`src/rtl/button_event_fifo.sv`:
```
// Four-button press-event queue: 2-flop sync, per-button debounce, pending bits, small event FIFO.
// Latency: a press reaches the head DEBOUNCE_CYCLES+4 edges after the raw input first samples high.
// Backpressure: a full FIFO holds events in pending bits; a press while already pending sets overflow.
// Optional macro BTN_AUTOREPEAT_EN: repeat press every REPEAT_CYCLES while a button stays held.
module button_event_fifo #(
    parameter int unsigned DEBOUNCE_CYCLES = 250000,
    parameter int unsigned FIFO_DEPTH      = 4,
    parameter int unsigned REPEAT_CYCLES   = 7250000
) (
    input  logic       clock,
    input  logic       reset,
    input  logic       BTNU,
    input  logic       BTNR,
    input  logic       BTND,
    input  logic       BTNL,
    input  logic       rd_en,
    input  logic       clr_ovf,
    output logic [2:0] button,
    output logic [4:0] count,
    output logic       overflow
);

    localparam int unsigned   CW       = $clog2(DEBOUNCE_CYCLES);
    localparam int unsigned   PW       = $clog2(FIFO_DEPTH);
    localparam logic [CW-1:0] CNT_LAST = CW'(DEBOUNCE_CYCLES - 1);
    localparam logic [4:0]    CNT_FULL = 5'(FIFO_DEPTH);

    generate
        if (DEBOUNCE_CYCLES < 2 || DEBOUNCE_CYCLES > (1 << 20) ||
            FIFO_DEPTH < 2 || FIFO_DEPTH > 16 ||
            (FIFO_DEPTH & (FIFO_DEPTH - 1)) != 0 || REPEAT_CYCLES < 2) begin : g_bad_param
            $error("button_event_fifo: parameter out of range");
        end
    endgenerate

    // Bit order everywhere: 0=U, 1=R, 2=D, 3=L (also the push priority order).
    logic [3:0]    btn_raw;
    logic [3:0]    sync1_q;
    logic [3:0]    sync2_q;
    logic [3:0]    deb_q;
    logic [3:0]    deb_d;
    logic [3:0]    toggle;
    logic [3:0]    press_q;
    logic [3:0]    press_d;
    logic [3:0]    pend_q;
    logic [3:0]    pend_d;
    logic [3:0]    grant;
    logic [CW-1:0] cnt_q [4];
    logic [CW-1:0] cnt_d [4];

    logic [2:0]    mem_q [FIFO_DEPTH];
    logic [PW-1:0] rd_ptr_q;
    logic [PW-1:0] rd_ptr_d;
    logic [PW-1:0] wr_ptr_q;
    logic [PW-1:0] wr_ptr_d;
    logic [4:0]    count_q;
    logic [4:0]    count_d;
    logic          ovf_q;
    logic          ovf_d;
    logic          pop;
    logic          push;
    logic [2:0]    push_code;

    assign btn_raw = {BTNL, BTND, BTNR, BTNU};

    always_comb begin
        toggle = '0;
        for (int i = 0; i < 4; i++) begin
            cnt_d[i] = '0;
            if (sync2_q[i] != deb_q[i]) begin
                if (cnt_q[i] == CNT_LAST) begin
                    toggle[i] = 1'b1;
                end else begin
                    cnt_d[i] = cnt_q[i] + 1'b1;
                end
            end
        end
        deb_d = deb_q ^ toggle;
    end

`ifdef BTN_AUTOREPEAT_EN
    localparam int unsigned   RW       = $clog2(REPEAT_CYCLES);
    localparam logic [RW-1:0] REP_LAST = RW'(REPEAT_CYCLES - 1);

    logic [RW-1:0] rep_q [4];
    logic [RW-1:0] rep_d [4];
    logic [3:0]    rep_fire;

    // Timer runs only while the debounced level is, and stays, high.
    always_comb begin
        rep_fire = '0;
        for (int i = 0; i < 4; i++) begin
            rep_d[i] = '0;
            if (deb_q[i] && !toggle[i]) begin
                if (rep_q[i] == REP_LAST) begin
                    rep_fire[i] = 1'b1;
                end else begin
                    rep_d[i] = rep_q[i] + 1'b1;
                end
            end
        end
        press_d = (toggle & ~deb_q) | rep_fire;
    end

    always_ff @(posedge clock) begin
        for (int i = 0; i < 4; i++) begin
            if (reset) begin
                rep_q[i] <= '0;
            end else begin
                rep_q[i] <= rep_d[i];
            end
        end
    end
`else
    assign press_d = toggle & ~deb_q;
`endif

    always_comb begin
        pop       = rd_en && (count_q != 5'd0);
        grant     = '0;
        push_code = 3'd0;
        if (count_q != CNT_FULL || pop) begin
            if (pend_q[0]) begin
                grant     = 4'b0001;
                push_code = 3'd1;
            end else if (pend_q[1]) begin
                grant     = 4'b0010;
                push_code = 3'd2;
            end else if (pend_q[2]) begin
                grant     = 4'b0100;
                push_code = 3'd3;
            end else if (pend_q[3]) begin
                grant     = 4'b1000;
                push_code = 3'd4;
            end
        end
        push = |grant;

        // A press on an already-pending button is dropped and flagged.
        pend_d   = (press_q & ~pend_q) | (pend_q & ~grant);
        ovf_d    = (|(press_q & pend_q)) | (ovf_q & ~clr_ovf);
        count_d  = count_q + 5'(push) - 5'(pop);
        rd_ptr_d = pop  ? rd_ptr_q + 1'b1 : rd_ptr_q;
        wr_ptr_d = push ? wr_ptr_q + 1'b1 : wr_ptr_q;
    end

    always_ff @(posedge clock) begin
        if (reset) begin
            sync1_q  <= '0;
            sync2_q  <= '0;
            deb_q    <= '0;
            press_q  <= '0;
            pend_q   <= '0;
            for (int i = 0; i < 4; i++) begin
                cnt_q[i] <= '0;
            end
            rd_ptr_q <= '0;
            wr_ptr_q <= '0;
            count_q  <= 5'd0;
            ovf_q    <= 1'b0;
        end else begin
            sync1_q  <= btn_raw;
            sync2_q  <= sync1_q;
            deb_q    <= deb_d;
            press_q  <= press_d;
            pend_q   <= pend_d;
            for (int i = 0; i < 4; i++) begin
                cnt_q[i] <= cnt_d[i];
            end
            rd_ptr_q <= rd_ptr_d;
            wr_ptr_q <= wr_ptr_d;
            count_q  <= count_d;
            ovf_q    <= ovf_d;
        end
    end

    always_ff @(posedge clock) begin
        if (!reset && push) begin
            mem_q[wr_ptr_q] <= push_code;
        end
    end

    assign button   = (count_q != 5'd0) ? mem_q[rd_ptr_q] : 3'd0;
    assign count    = count_q;
    assign overflow = ovf_q;

endmodule

```
`config.mk`:
```
export PLATFORM = ihp-sg13g2
export DESIGN_NAME = button_event_fifo
export DESIGN_NICKNAME = d
export VERILOG_FILES = /design/src/rtl/button_event_fifo.sv
export SDC_FILE = /design/constraint.sdc
export NUM_CORES = 1
export LEC_CHECK = 0
export BUFFER_PORTS_ARGS = -buffer_cell sg13g2_buf_2
export CAP_MARGIN = 25
export CORE_MARGIN = 20
export CORE_UTILIZATION = 45
export CTS_BUF_LIST = sg13g2_buf_4
export CTS_CLUSTER_SIZE = 6
export DETAILED_ROUTE_END_ITERATION = 12
export SLEW_MARGIN = 10
export SYNTH_ARGS = -nofsm -noshare
export SYNTH_HDL_FRONTEND = slang
export SYNTH_SLANG_ARGS = --single-unit
```
`constraint.sdc`:
```
create_clock -name clock -period 1.25 [get_ports clock]
set_clock_uncertainty 0.05 [all_clocks]
set_input_delay 0.0625 -clock clock [delete_from_list [all_inputs] [get_ports clock]]
set_output_delay 0.0625 -clock clock [all_outputs]
set_load 0.02 [all_outputs]
```
After elaboration in Yosys (flattened, before gate mapping)
Memory sizes are Yosys's and may differ from the RTL's. A register that Yosys moved wholly into a read port is not among the register bits.
Cells that the tools add are included.
Word-level totals
  flip-flop bits (word level): 30
  latch bits: 0
  bits in writable memories: 84
  ROM bits: 0
  logic and storage cells: 89
  memories kept: 2
Memory list
  cnt_q: depth 4, bits a word 18, read ports 4, clocked after Yosys merged registers in 0, wr ports 4, RTL line 48  | logic [CW-1:0] cnt_q [4];
  mem_q: depth 4, bits a word 3, read ports 1, clocked after Yosys merged registers in 1, wr ports 1, RTL line 51  | logic [2:0] mem_q [FIFO_DEPTH];
Operators by class
  $add $sub $neg: 8
  multipliers: 0
  div/mod/pow operators: 0
  $lt $le $gt $ge: 0
  eq/ne operators: 9
  shift operators: 0
  mux-type cells: 38
  bitwise operators: 16
  reduce and logical (&&, ||, !) cells: 7
Operators with widths (number)
  $mux 18: 12
  $add 18x1->18 const B: 4
  $eq 18x18->1 const B: 4
  $mux 4: 5
  $mux 3: 6
  $and 4x4->4: 4
  $mux 1: 13
  $not 4->4: 3
  $reduce_or 4->1: 2
  $add 5x1->5: 1
  $ne 5x3->1 const B: 1
  $or 1x1->1: 5
  $reduce_bool 5->1: 1
  $sub 5x1->5: 1
  $add 2x1->2 const B: 2
  $mux 2: 2
  $ne 1x1->1: 4
  $or 4x4->4: 1
  $xor 4x4->4: 1
  $logic_and 1x1->1: 2
  $and 1x1->1: 1
  $logic_not 1->1: 1
  $logic_or 1x1->1: 1
  $not 1->1: 1

Longest topological paths before layout
Gate-level depths: netlist (run 1).
  word-level depth: 9
  depth in mapped cells: 8
  mapped depth without buffers: 5

Worst setup path before layout (run 1)
OpenSTA, ideal clock, no wires.
  path kind: reg2reg
  start point: register count_q[1] (netlist: count[1])
  end point: memory mem_q[0][2]
  setup time: 122 ps
  arrival: 978 ps
  required time: 1078 ps
  path slack: 100 ps
  cell stages (with the launch flop): 8
  cells stage by stage: dfrbpq_1 > buf_4 > nor4_2 > and2_1 > buf_2 > or3_1 > nor3_2 > mux2_1
Between the ends
  longest elaborated chain between the ends: 8
Ends and longest elaborated chain
  from (decl): RTL line 56  | logic [4:0] count_q;
  from (signal assigned): RTL line 172  | count_q <= count_d;
  $reduce_bool 5->1: RTL line 119  | pop = rd_en && (count_q != 5'd0);
  $logic_and 1x1->1: RTL line 119
  $logic_or 1x1->1 *: RTL line 122  | if (count_q != CNT_FULL || pop) begin
  $mux 4: RTL line 122
  $reduce_or 4->1: RTL line 137  | push = |grant;
  $logic_and 1x1->1: RTL line 178  | if (!reset && push) begin
  $mux 1: RTL line 178
  $mux 1 (implied by the code): RTL line 179  | mem_q[wr_ptr_q] <= push_code;
  to (decl): RTL line 51
Every way passes the cells marked *; elsewhere a longest branch is shown, timed or not.

==> results of run 1 <==
[synth_stat cells, drive strengths merged, types with 5 or more instances]
master,n
a21oi,12
buf,28
dfrbpq,116
inv,24
mux2,14
nand2,36
nand2b,10
nand3,23
nand4,21
nor2,99
nor2b,23
nor3,13
nor4,26
or2,5
xnor2,36
xor2,44
[per-layer routing]
metal / share of wire / wire [microns]
Metal3: 0.43 / 6170
Metal2: 0.56 / 8050
Metal5: 0 / 0
Metal4: 0.011 / 154
[cell families (layout without fill, tap and decap cells)]
family,Yosys count,in the layout,share of synthesized area
and+or+nand+nor,272,272,0.240
other,1,116,0.000703
muxes,17,17,0.0357
xor gates and xnor gates,80,80,0.113
DFF,116,116,0.551
AOI/OAI and AO/OA,17,17,0.0170
buffers and inverters,52,153,0.0438
[state kept, by name, indices dropped and copies added (netlist names), named ones only]
signal,count
rd_ptr_q,2
count,5
deb_q,4
press_q,4
mem_q,12
pend_q,4
sync1_q,4
cnt_q,72
sync2_q,4
overflow,1
wr_ptr_q,2
[layout make-up]
type	instances	area [sq um]
repair buffers	68	630
clock inverters	12	65.3
inverters	24	131
multi-input cells	386	4230
tie cells	116	842
clock buffers	49	711
flip-flops and latches	116	5690
fillers	1245	9990
[metrics by stage]
step	worst slack, ns	cells
global route	-0.0207	771
finish	0.0728	771
CTS	0.0119	761
detailed placement	-0.0341	690
floorplan	0.0998	670
global placement	0.0196	690
[worst max-delay path, delay by kind of cell (launching register included)]
kind	cells	cell delay (ns)
flops	1	0.25
simple gates	4	0.66
xor+xnor	1	0.10
[power groups by stage]
stage	combinational, mW	clock, mW	sequential (mW)
2_1_floorplan	0.322	0	5.21
3_3_place_gp	0.405	0	5.20
3_5_place_dp	0.411	0	5.21
4_1_cts	0.434	2.55	5.15
5_1_grt	0.495	2.74	5.16
6_report	0.444	2.48	5.16
[timing repair]
action,4_1_cts,5_1_grt
hold buffers,7,0
setup buffers,3,10
resized for setup,0,21
setup endpoints to repair,18,61
hold endpoints to repair,25,0
pin swaps,2,14
[layout by cell type, fill, tap and decap left out, types with 4 or more instances in the layout]
| cell | Yosys | final |
|---|---|---|
| nand3b_1 | 4 | 4 |
| dfrbpq_1 | 116 | 111 |
| buf_1 | 9 | 30 |
| nor3_1 | 12 | 11 |
| nor2_2 | 4 | 6 |
| xor2_1 | 44 | 44 |
| tiehi | 1 | 116 |
| inv_1 | 24 | 36 |
| a21oi_1 | 10 | 10 |
| nand4_1 | 21 | 21 |
| dfrbpq_2 | 0 | 5 |
| or2_1 | 5 | 5 |
| mux2_1 | 14 | 14 |
| nor2_1 | 95 | 93 |
| nand3_1 | 23 | 23 |
| buf_2 | 12 | 28 |
| dlygate4sd3_1 | 0 | 7 |
| nand2_1 | 36 | 36 |
| xnor2_1 | 36 | 36 |
| nand2b_1 | 8 | 8 |
| nor4_1 | 19 | 16 |
| buf_4 | 2 | 52 |
| nor4_2 | 7 | 10 |
| nor2b_1 | 23 | 22 |
[worst min path at each step]
stage	depth (start not counted)	to	slack, ns	start
after CTS	3	sync1_q[2]	0.14	BTND
final	3	sync1_q[3]	0.16	BTNL
after floorplan	1	sync1_q[0]	0.10	BTNU
after detailed placement	2	sync1_q[2]	0.17	BTND
after global placement	2	sync1_q[2]	0.17	BTND
after global routing	3	sync1_q[2]	0.12	BTND
==> results.ini, run 1 <==
[status]
status = complete, but fails checks
violations = fanout limit

[global_routing]
antenna_found_initial = 0
overflow = 0
track_usage = 0.0561
top_usage_layer = Metal2
grtUsagemetal4 = 0
use_metal2 = 0.141
gr-usage-metal3 = 0.0894
grt_max_degree = 17
grt_pass1_vias = 4273
grt_pass1_wl_mm = 24.5

[yosys]
ys_top_cells_by_area = dfrbpq_1 55%, nor2_1 6.7%, xor2_1 6.2%
ys_seq_elements = 116
syn_area_per_cell_sq_um = 18.6
synth_ff_type = dfrbpq_1
synth_cells = 555
yosysUniqueCellTypes = 35
ys_warn_count = 1
yosysTopAreaCell = dfrbpq_1
synth_top_area_frac = 0.551
synth_area_sq_um = 10300
yosysSeqAreaShare = 0.551

[pwr]
power.density_nw_per_um2 = 656
p_leak_nw = 667
p_total_mw = 8.08
p_sw_frac = 0.160
peakVddDrop_mv = 4.95
power.share.sequential = 0.638
power_switching_mw = 1.29
p_comb_frac = 0.055
power.internal_mw = 6.79
pwr-share-clk = 0.307

[sta]
tns_ns = 0
slew_viol_final = 0
fmax_mhz = 849
drv_fanout = 1
final_hold_viol_count = 0
min_period_over_period = 0.942
setup_viol = 0
worst_pin_slew_ns = 0.348
rsz0062_at_grt = yes
slew_headroom = 0.861
period_minus_slack_ns = 1.18
timing.hold.ws_ns = 0.157

[floorplan]
core_sq_um = 22300
rows = 39
die_w_microns = 191
fp.dieH_microns = 191
dieArea_sq_um = 36600
tap_cells = 0
boundaryPins = 17
start_util = 0.463

[worst_setup_path]
cp_max_fo = 6
worstSetupPathType = flip-flop to flip-flop
r2r_slack_ns = 0.07
startpoint = cnt_q[3][4]
rr_startpoint = cnt_q[3][4]
required_ns = 1.46
crit_path_cell_trace = nand3_1, nor4_2, nor2b_1, xnor2_1, nor2_1
critPathCaptureType = flip-flop
reg2reg_to = cnt_q[3][17]
critPathMaxStageDelay_ns = 0.25
crit_arrival_ns = 1.39
start_kind = flip-flop
worstSetupEndpoint = cnt_q[3][17]
rr_worst_depth = 5
critical-path-slowest-cell = dfrbpq_1

[clock_network]
cts_tree = done
clkSinkCount = 116
cts_max_path_buffers = 3
clk_latency_ns = 0.38
root_buffer = buf_4
numCtsBuffers = 49
h-tree-depth = 5
clkTransAtPathRegs_ns = 0.04

[placement]
port_buffers = 16
place.gp.congestion = 0.479
hpwl_mm = 10.3
placed_area_sq_um = 11200

[job]
maxCapViolations = 0

[cells_and_area]
final_util = 0.552
fin_area_sq_um = 12300
drive_above_1_share = 0.143
fin_nets = 769
n_antenna_cell = 0
syn2layout_area_growth_pct = 19.2

[drt]
drc = 0
vias_per_cell = 5.19
drtAntennaViolNets = 0
vias = 3999
drtIter0Drc = 180
wl_per_cell_microns = 18.6
dr.pass1.iters = 4
routed_wl_mm = 14.4

[worst_hold_path]
hp-class = primary input to flip-flop

Power figures use the tool's default switching activity.
==> run 2: changes to the inputs <==
Settings changed: BUFFER_PORTS_ARGS -buffer_cell sg13g2_buf_2 to -buffer_cell sg13g2_buf_4, CELL_PAD_IN_SITES_DETAIL_PLACEMENT set to 0, CELL_PAD_IN_SITES_GLOBAL_PLACEMENT set to 1, PLACE_DENSITY_LB_ADDON set to 0.1.
Clock period 1.25 ns to 1 ns, I/O delays scaled along.
==> results.ini, run 2 (synthesis results as in run 1) <==
[drt]
drtIter0Drc = 179  ; -0.56%
drtAntennaViolNets = 0  ; unchanged
vias = 4533  ; +13%
routed_wl_mm = 16.3  ; +13%
vias_per_cell = 4.91  ; -5.4%
dr.pass1.iters = 4  ; unchanged
drc = 0  ; unchanged
wl_per_cell_microns = 17.6  ; -5.5%

[worst_setup_path]
required_ns = 0.90  ; -0.56 ns
crit_path_cell_trace = nor4_2, buf_1, and2_2, nor2b_1, buf_4
cp_max_fo = 3  ; -3
critPathMaxStageDelay_ns = 0.19  ; -0.06 ns
critPathCaptureType = primary output
crit_arrival_ns = 1.06  ; -0.33 ns
rr_startpoint = cnt_q[0][2]
critical-path-slowest-cell = dfrbpq_2
startpoint = count[0]
start_kind = flip-flop
path_delay_family = simple AND/OR/NAND/NOR gates
cp.buffers_inverters = 2  ; +2
worstSetupPathType = flip-flop to primary output

[floorplan]
rows = 39  ; unchanged
die_w_microns = 191  ; unchanged
core_sq_um = 22300  ; unchanged
start_util = 0.463  ; unchanged
fp.dieH_microns = 191  ; unchanged
tap_cells = 0  ; unchanged
dieArea_sq_um = 36600  ; unchanged
boundaryPins = 17  ; unchanged

[pwr]
power.share.sequential = 0.630  ; -0.008
power_switching_mw = 1.67  ; +29%
power.internal_mw = 8.57  ; +26%
power.density_nw_per_um2 = 720  ; +9.8%
p_leak_nw = 577  ; -14%
p_sw_frac = 0.163  ; +0.00323
pwr-share-clk = 0.306  ; about the same
p_comb_frac = 0.064  ; +0.009
peakVddDrop_mv = 9.46  ; +91%
p_total_mw = 10.2  ; +27%

[placement]
place_ws_ns = -0.153  ; -0.119 ns
dp_cells = 805  ; +17%
port_buffers = 16  ; unchanged
place.gp.congestion = 0.465  ; -3.0%
hpwl_mm = 11.3  ; +9.7%

[cells_and_area]
drive_above_1_share = 0.274  ; +0.131
layout_commonest_cell = buf_1
final_util = 0.638  ; +0.0859
finalNonFillerCells = 924  ; +20%
largest_register_ffs = 72  ; unchanged
layout_common_cells = 156 x buf_1, 116 x tiehi, 72 x dfrbpq_1, 72 x buf_4, 52 x nor2_1
syn2layout_area_growth_pct = 37.8
seq_area_sq_um = 5760  ; +1.2%
top_register = cnt_q
multi_input_area_sq_um = 4630  ; +9.3%
fin_nets = 919  ; +20%
fillers = 1149  ; -7.7%
n_antenna_cell = 0  ; unchanged

[clock_network]
clkSinkCount = 116  ; unchanged
clk_latency_ns = 0.39  ; about the same
numCtsBuffers = 49  ; unchanged
root_buffer = buf_4
clkTransAtPathRegs_ns = 0.04  ; about the same
h-tree-depth = 5  ; unchanged
cts_max_path_buffers = 3  ; unchanged
cts_tree = done

[sta]
worst_pin_slew_ns = 0.221  ; -0.127 ns
setup_ws_ns = -0.157  ; -0.229 ns
period_minus_slack_ns = 1.16
fmax_mhz = 865
drv_fanout = 1  ; unchanged
min_period_over_period = 1.16
rsz0062_at_grt = yes
slew_viol_final = 0  ; unchanged
slew_headroom = 0.912  ; +0.0505
final_hold_viol_count = 0  ; unchanged
setup_viol = 85  ; +85

[worst_hold_path]
min-delay-start = BTNR
hp-class = primary input to flip-flop

[status]
violations = fanout limit, setup timing
status = complete, but fails checks

[global_routing]
track_usage = 0.0627  ; +0.00661
grt_pass1_vias = 4797  ; +12%
grt_max_degree = 17  ; unchanged
antenna_found_initial = 0  ; unchanged
grt_pass1_wl_mm = 27.5  ; +12%
overflow = 0  ; unchanged

[job]
maxCapViolations = 0  ; unchanged

[run 2: routing by layer]
layer / track usage / vias up / wire [microns]
Metal1: - / 2566 / -
Metal2: 0.163 / 1909 / 9460
Metal3: 0.0960 / 56 / 6560
Metal4: 0 / 2 / 265
Metal5: 0 / - / 7
[run 2: power by group through the flow]
| stage | Sequential, mW | Combinational [mW] | Clock [mW] |
|---|---|---|---|
| final | 6.45 | 0.651 | 3.14 |
| after global routing | 6.45 | 0.721 | 3.48 |
| after CTS | 6.45 | 0.640 | 3.20 |
| after detailed placement | 6.51 | 0.589 | 0 |
| after global placement | 6.51 | 0.578 | 0 |
| after floorplan | 6.52 | 0.415 | 0 |
[run 2: per-stage QoR]
step / cell area, sq um / TNS [ns] / hold WS [ns]
6_report: 14200 / -4.47 / 0.144
3_3_place_gp: 12400 / -3.95 / 0.155
2_1_floorplan: 11300 / -2.85 / 0.0901
5_1_grt: 14200 / -13.17 / 0.105
3_5_place_dp: 12400 / -5.43 / 0.155
4_1_cts: 13800 / -5.09 / 0.129
[run 2: worst register-to-register path, stage by stage (launching register included)]
cell	delay, ns
dfrbpq_2	0.19
nand4_1	0.12
buf_4	0.12
buf_2	0.08
nor4_2	0.08
buf_2	0.14
nand2b_1	0.08
xor2_1	0.11
nor2_2	0.05
[run 2: path summary, 6_finish.rpt]
kind	endpoint	slack, ns	cells past startpoint
setup / recovery	button[2]	-0.16	5
hold / removal	sync1_q[1]	0.14	3
setup reg to reg	cnt_q[0][17]	-0.11	8
hold reg to reg	sync2_q[0]	0.21	1
[run 2: timing repair]
action                                  in CTS  in global routing
gates cloned                                 0                  0
hold buffers                                 7                  0
setup buffers                               34                 21
resized for setup                           64                 59
endpoints found under the hold margin       27                  0
pin swaps                                   66                 44
endpoints found under the setup margin      99                105
[run 2: final cells by class]
class	instances	share of cell area
Tie cell	116	0.0592
Timing Repair Buffer	218	0.145
Sequential cell	116	0.405
Inverter	24	0.00932
Multi-Input combinational cell	386	0.326
Clock inverter	15	0.00574
Clock buffer	49	0.0500
==> run 3: changes to the inputs <==
Settings changed: REMOVE_ABC_BUFFERS set to 1.
==> results.ini, run 3 (synthesis results as in run 1) <==
[floorplan]
boundaryPins = 17  ; unchanged
die_w_microns = 191  ; unchanged
dieArea_sq_um = 36600  ; unchanged
fp.dieH_microns = 191  ; unchanged
rows = 39  ; unchanged
tap_cells = 0  ; unchanged
start_util = 0.463  ; unchanged
core_sq_um = 22300  ; unchanged

[clock_network]
cts_max_path_buffers = 3  ; unchanged
numCtsBuffers = 49  ; unchanged
cts_tree = done
clkSinkCount = 116  ; unchanged
h-tree-depth = 5  ; unchanged
root_buffer = buf_4
clk_latency_ns = 0.39  ; about the same
clkTransAtPathRegs_ns = 0.03  ; about the same

[pwr]
p_comb_frac = 0.070  ; +0.006
power.share.sequential = 0.627  ; -0.003
pwr-share-clk = 0.302  ; -0.004
power.internal_mw = 8.61  ; +0.42%
peakVddDrop_mv = 12.4  ; +31%
p_sw_frac = 0.163  ; about the same
p_leak_nw = 574  ; -0.45%
power_switching_mw = 1.67  ; +0.30%
power.density_nw_per_um2 = 716  ; -0.60%

[global_routing]
track_usage = 0.0634  ; +0.000644
grt_max_degree = 17  ; unchanged
grt_pass1_vias = 4873  ; +1.6%
grt_pass1_wl_mm = 27.5  ; unchanged
antenna_found_initial = 0  ; unchanged
overflow = 0  ; unchanged

[status]
status = complete, but fails checks
violations = fanout limit, setup timing

[drt]
drc = 0  ; unchanged
vias_per_cell = 4.89  ; -0.32%
vias = 4543  ; +0.22%
drtAntennaViolNets = 0  ; unchanged
wl_per_cell_microns = 17.7  ; +0.53%
dr.pass1.iters = 4  ; unchanged
drtIter0Drc = 168  ; -6.1%
routed_wl_mm = 16.5  ; +1.1%

[cells_and_area]
fin_nets = 927  ; +0.87%
syn2layout_area_growth_pct = 39.2
final_util = 0.644  ; +0.00643
n_antenna_cell = 0  ; unchanged
largest_register_ffs = 72  ; unchanged
drive_above_1_share = 0.298  ; +0.0244
fin_area_sq_um = 14400  ; +1.0%
layout_commonest_cell = buf_1
layout_common_cells = 148 x buf_1, 116 x tiehi, 84 x dfrbpq_1
top_register = cnt_q

[worst_setup_path]
r2r_slack_ns = -0.19  ; -0.08 ns
cp_max_fo = 3  ; unchanged
required_ns = 0.90  ; about the same
worstSetupPathType = flip-flop to primary output
critPathCaptureType = primary output
rr_worst_depth = 8  ; unchanged
crit_arrival_ns = 1.13  ; +0.07 ns
start_kind = flip-flop

[sta]
setup_ws_ns = -0.233  ; -0.0764 ns
slew_headroom = 0.903  ; -0.00882
setup_viol = 90  ; +5.9%
final_hold_viol_count = 0  ; unchanged
min_period_over_period = 1.23  ; +0.0764
period_minus_slack_ns = 1.23  ; +0.0764 ns
slew_viol_final = 0  ; unchanged
rsz0062_at_grt = yes
worst_pin_slew_ns = 0.243  ; +0.0221 ns
fmax_mhz = 811  ; -6.2%
drv_fanout = 1  ; unchanged

[placement]
port_buffers = 16  ; unchanged
placed_area_sq_um = 12400  ; -0.42%
place.gp.congestion = 0.466  ; +0.37%
hpwl_mm = 11.3  ; about the same

[job]
maxCapViolations = 0  ; unchanged

[worst_hold_path]
holdPathStages = 3  ; unchanged
hp-class = primary input to flip-flop

run 3: stage by stage:
stage,setup WS [ns],cells,setup TNS (ns),hold slack (ns),total power [mW]
finish,-0.233,929,-7.69,0.151,10.3
global placement,-0.104,817,-4.50,0.153,7.11
floorplan,-0.156,642,-7.60,0.0527,6.87
detailed placement,-0.143,817,-7.11,0.157,7.12
CTS,-0.268,917,-6.04,0.127,10.3
global route,-0.355,929,-15.32,0.103,10.7
run 3: path summary, 6_finish.rpt:
path,start,to
worst min-delay path,BTND,sync1_q[2]
worst min register to register,sync1_q[0],sync2_q[0]
worst max register to register,count[1],mem_q[0][2]
worst max-delay path,count[3],button[1]
run 3: power groups by stage:
stage / clock network, mW / logic [mW] / registers (mW)
floorplan: 0 / 0.341 / 6.53
global placement: 0 / 0.602 / 6.50
detailed placement: 0 / 0.611 / 6.51
CTS: 3.20 / 0.677 / 6.45
global route: 3.45 / 0.795 / 6.45
finish: 3.11 / 0.725 / 6.45
run 3: cell type report:
cell class | instances | area (sq um)
fill | 1112 | 7930
sequential | 116 | 5740
multi-input combinational | 386 | 4740
timing repair buffer | 226 | 2130
tie | 116 | 842
clock buffer | 49 | 711
inverter | 24 | 134
clock inverter | 12 | 65.3
run 3: timing repair:
item / in CTS / in global routing
pin swaps: 84 / 69
hold endpoints to repair: 26 / 0
setup endpoints to repair: 100 / 104
setup buffers: 33 / 17
resized for setup: 124 / 59
hold buffers: 7 / 0
run 3: metal layers:
layer	global-route usage	share of wire	vias up	routed length, microns
Metal1	-	-	2567	-
Metal2	0.167	0.58	1932	9470
Metal3	0.0951	0.41	44	6730
Metal4	0	0.016	0	261
Metal5	0	0	-	0
run 3: critical path: stages, from the launching register on:
cell and delay, ns:
dfrbpq_2 0.19, nor4_2 0.15, buf_2 0.11, buf_1 0.06
and2_2 0.12, nor2b_1 0.04, buf_4 0.08
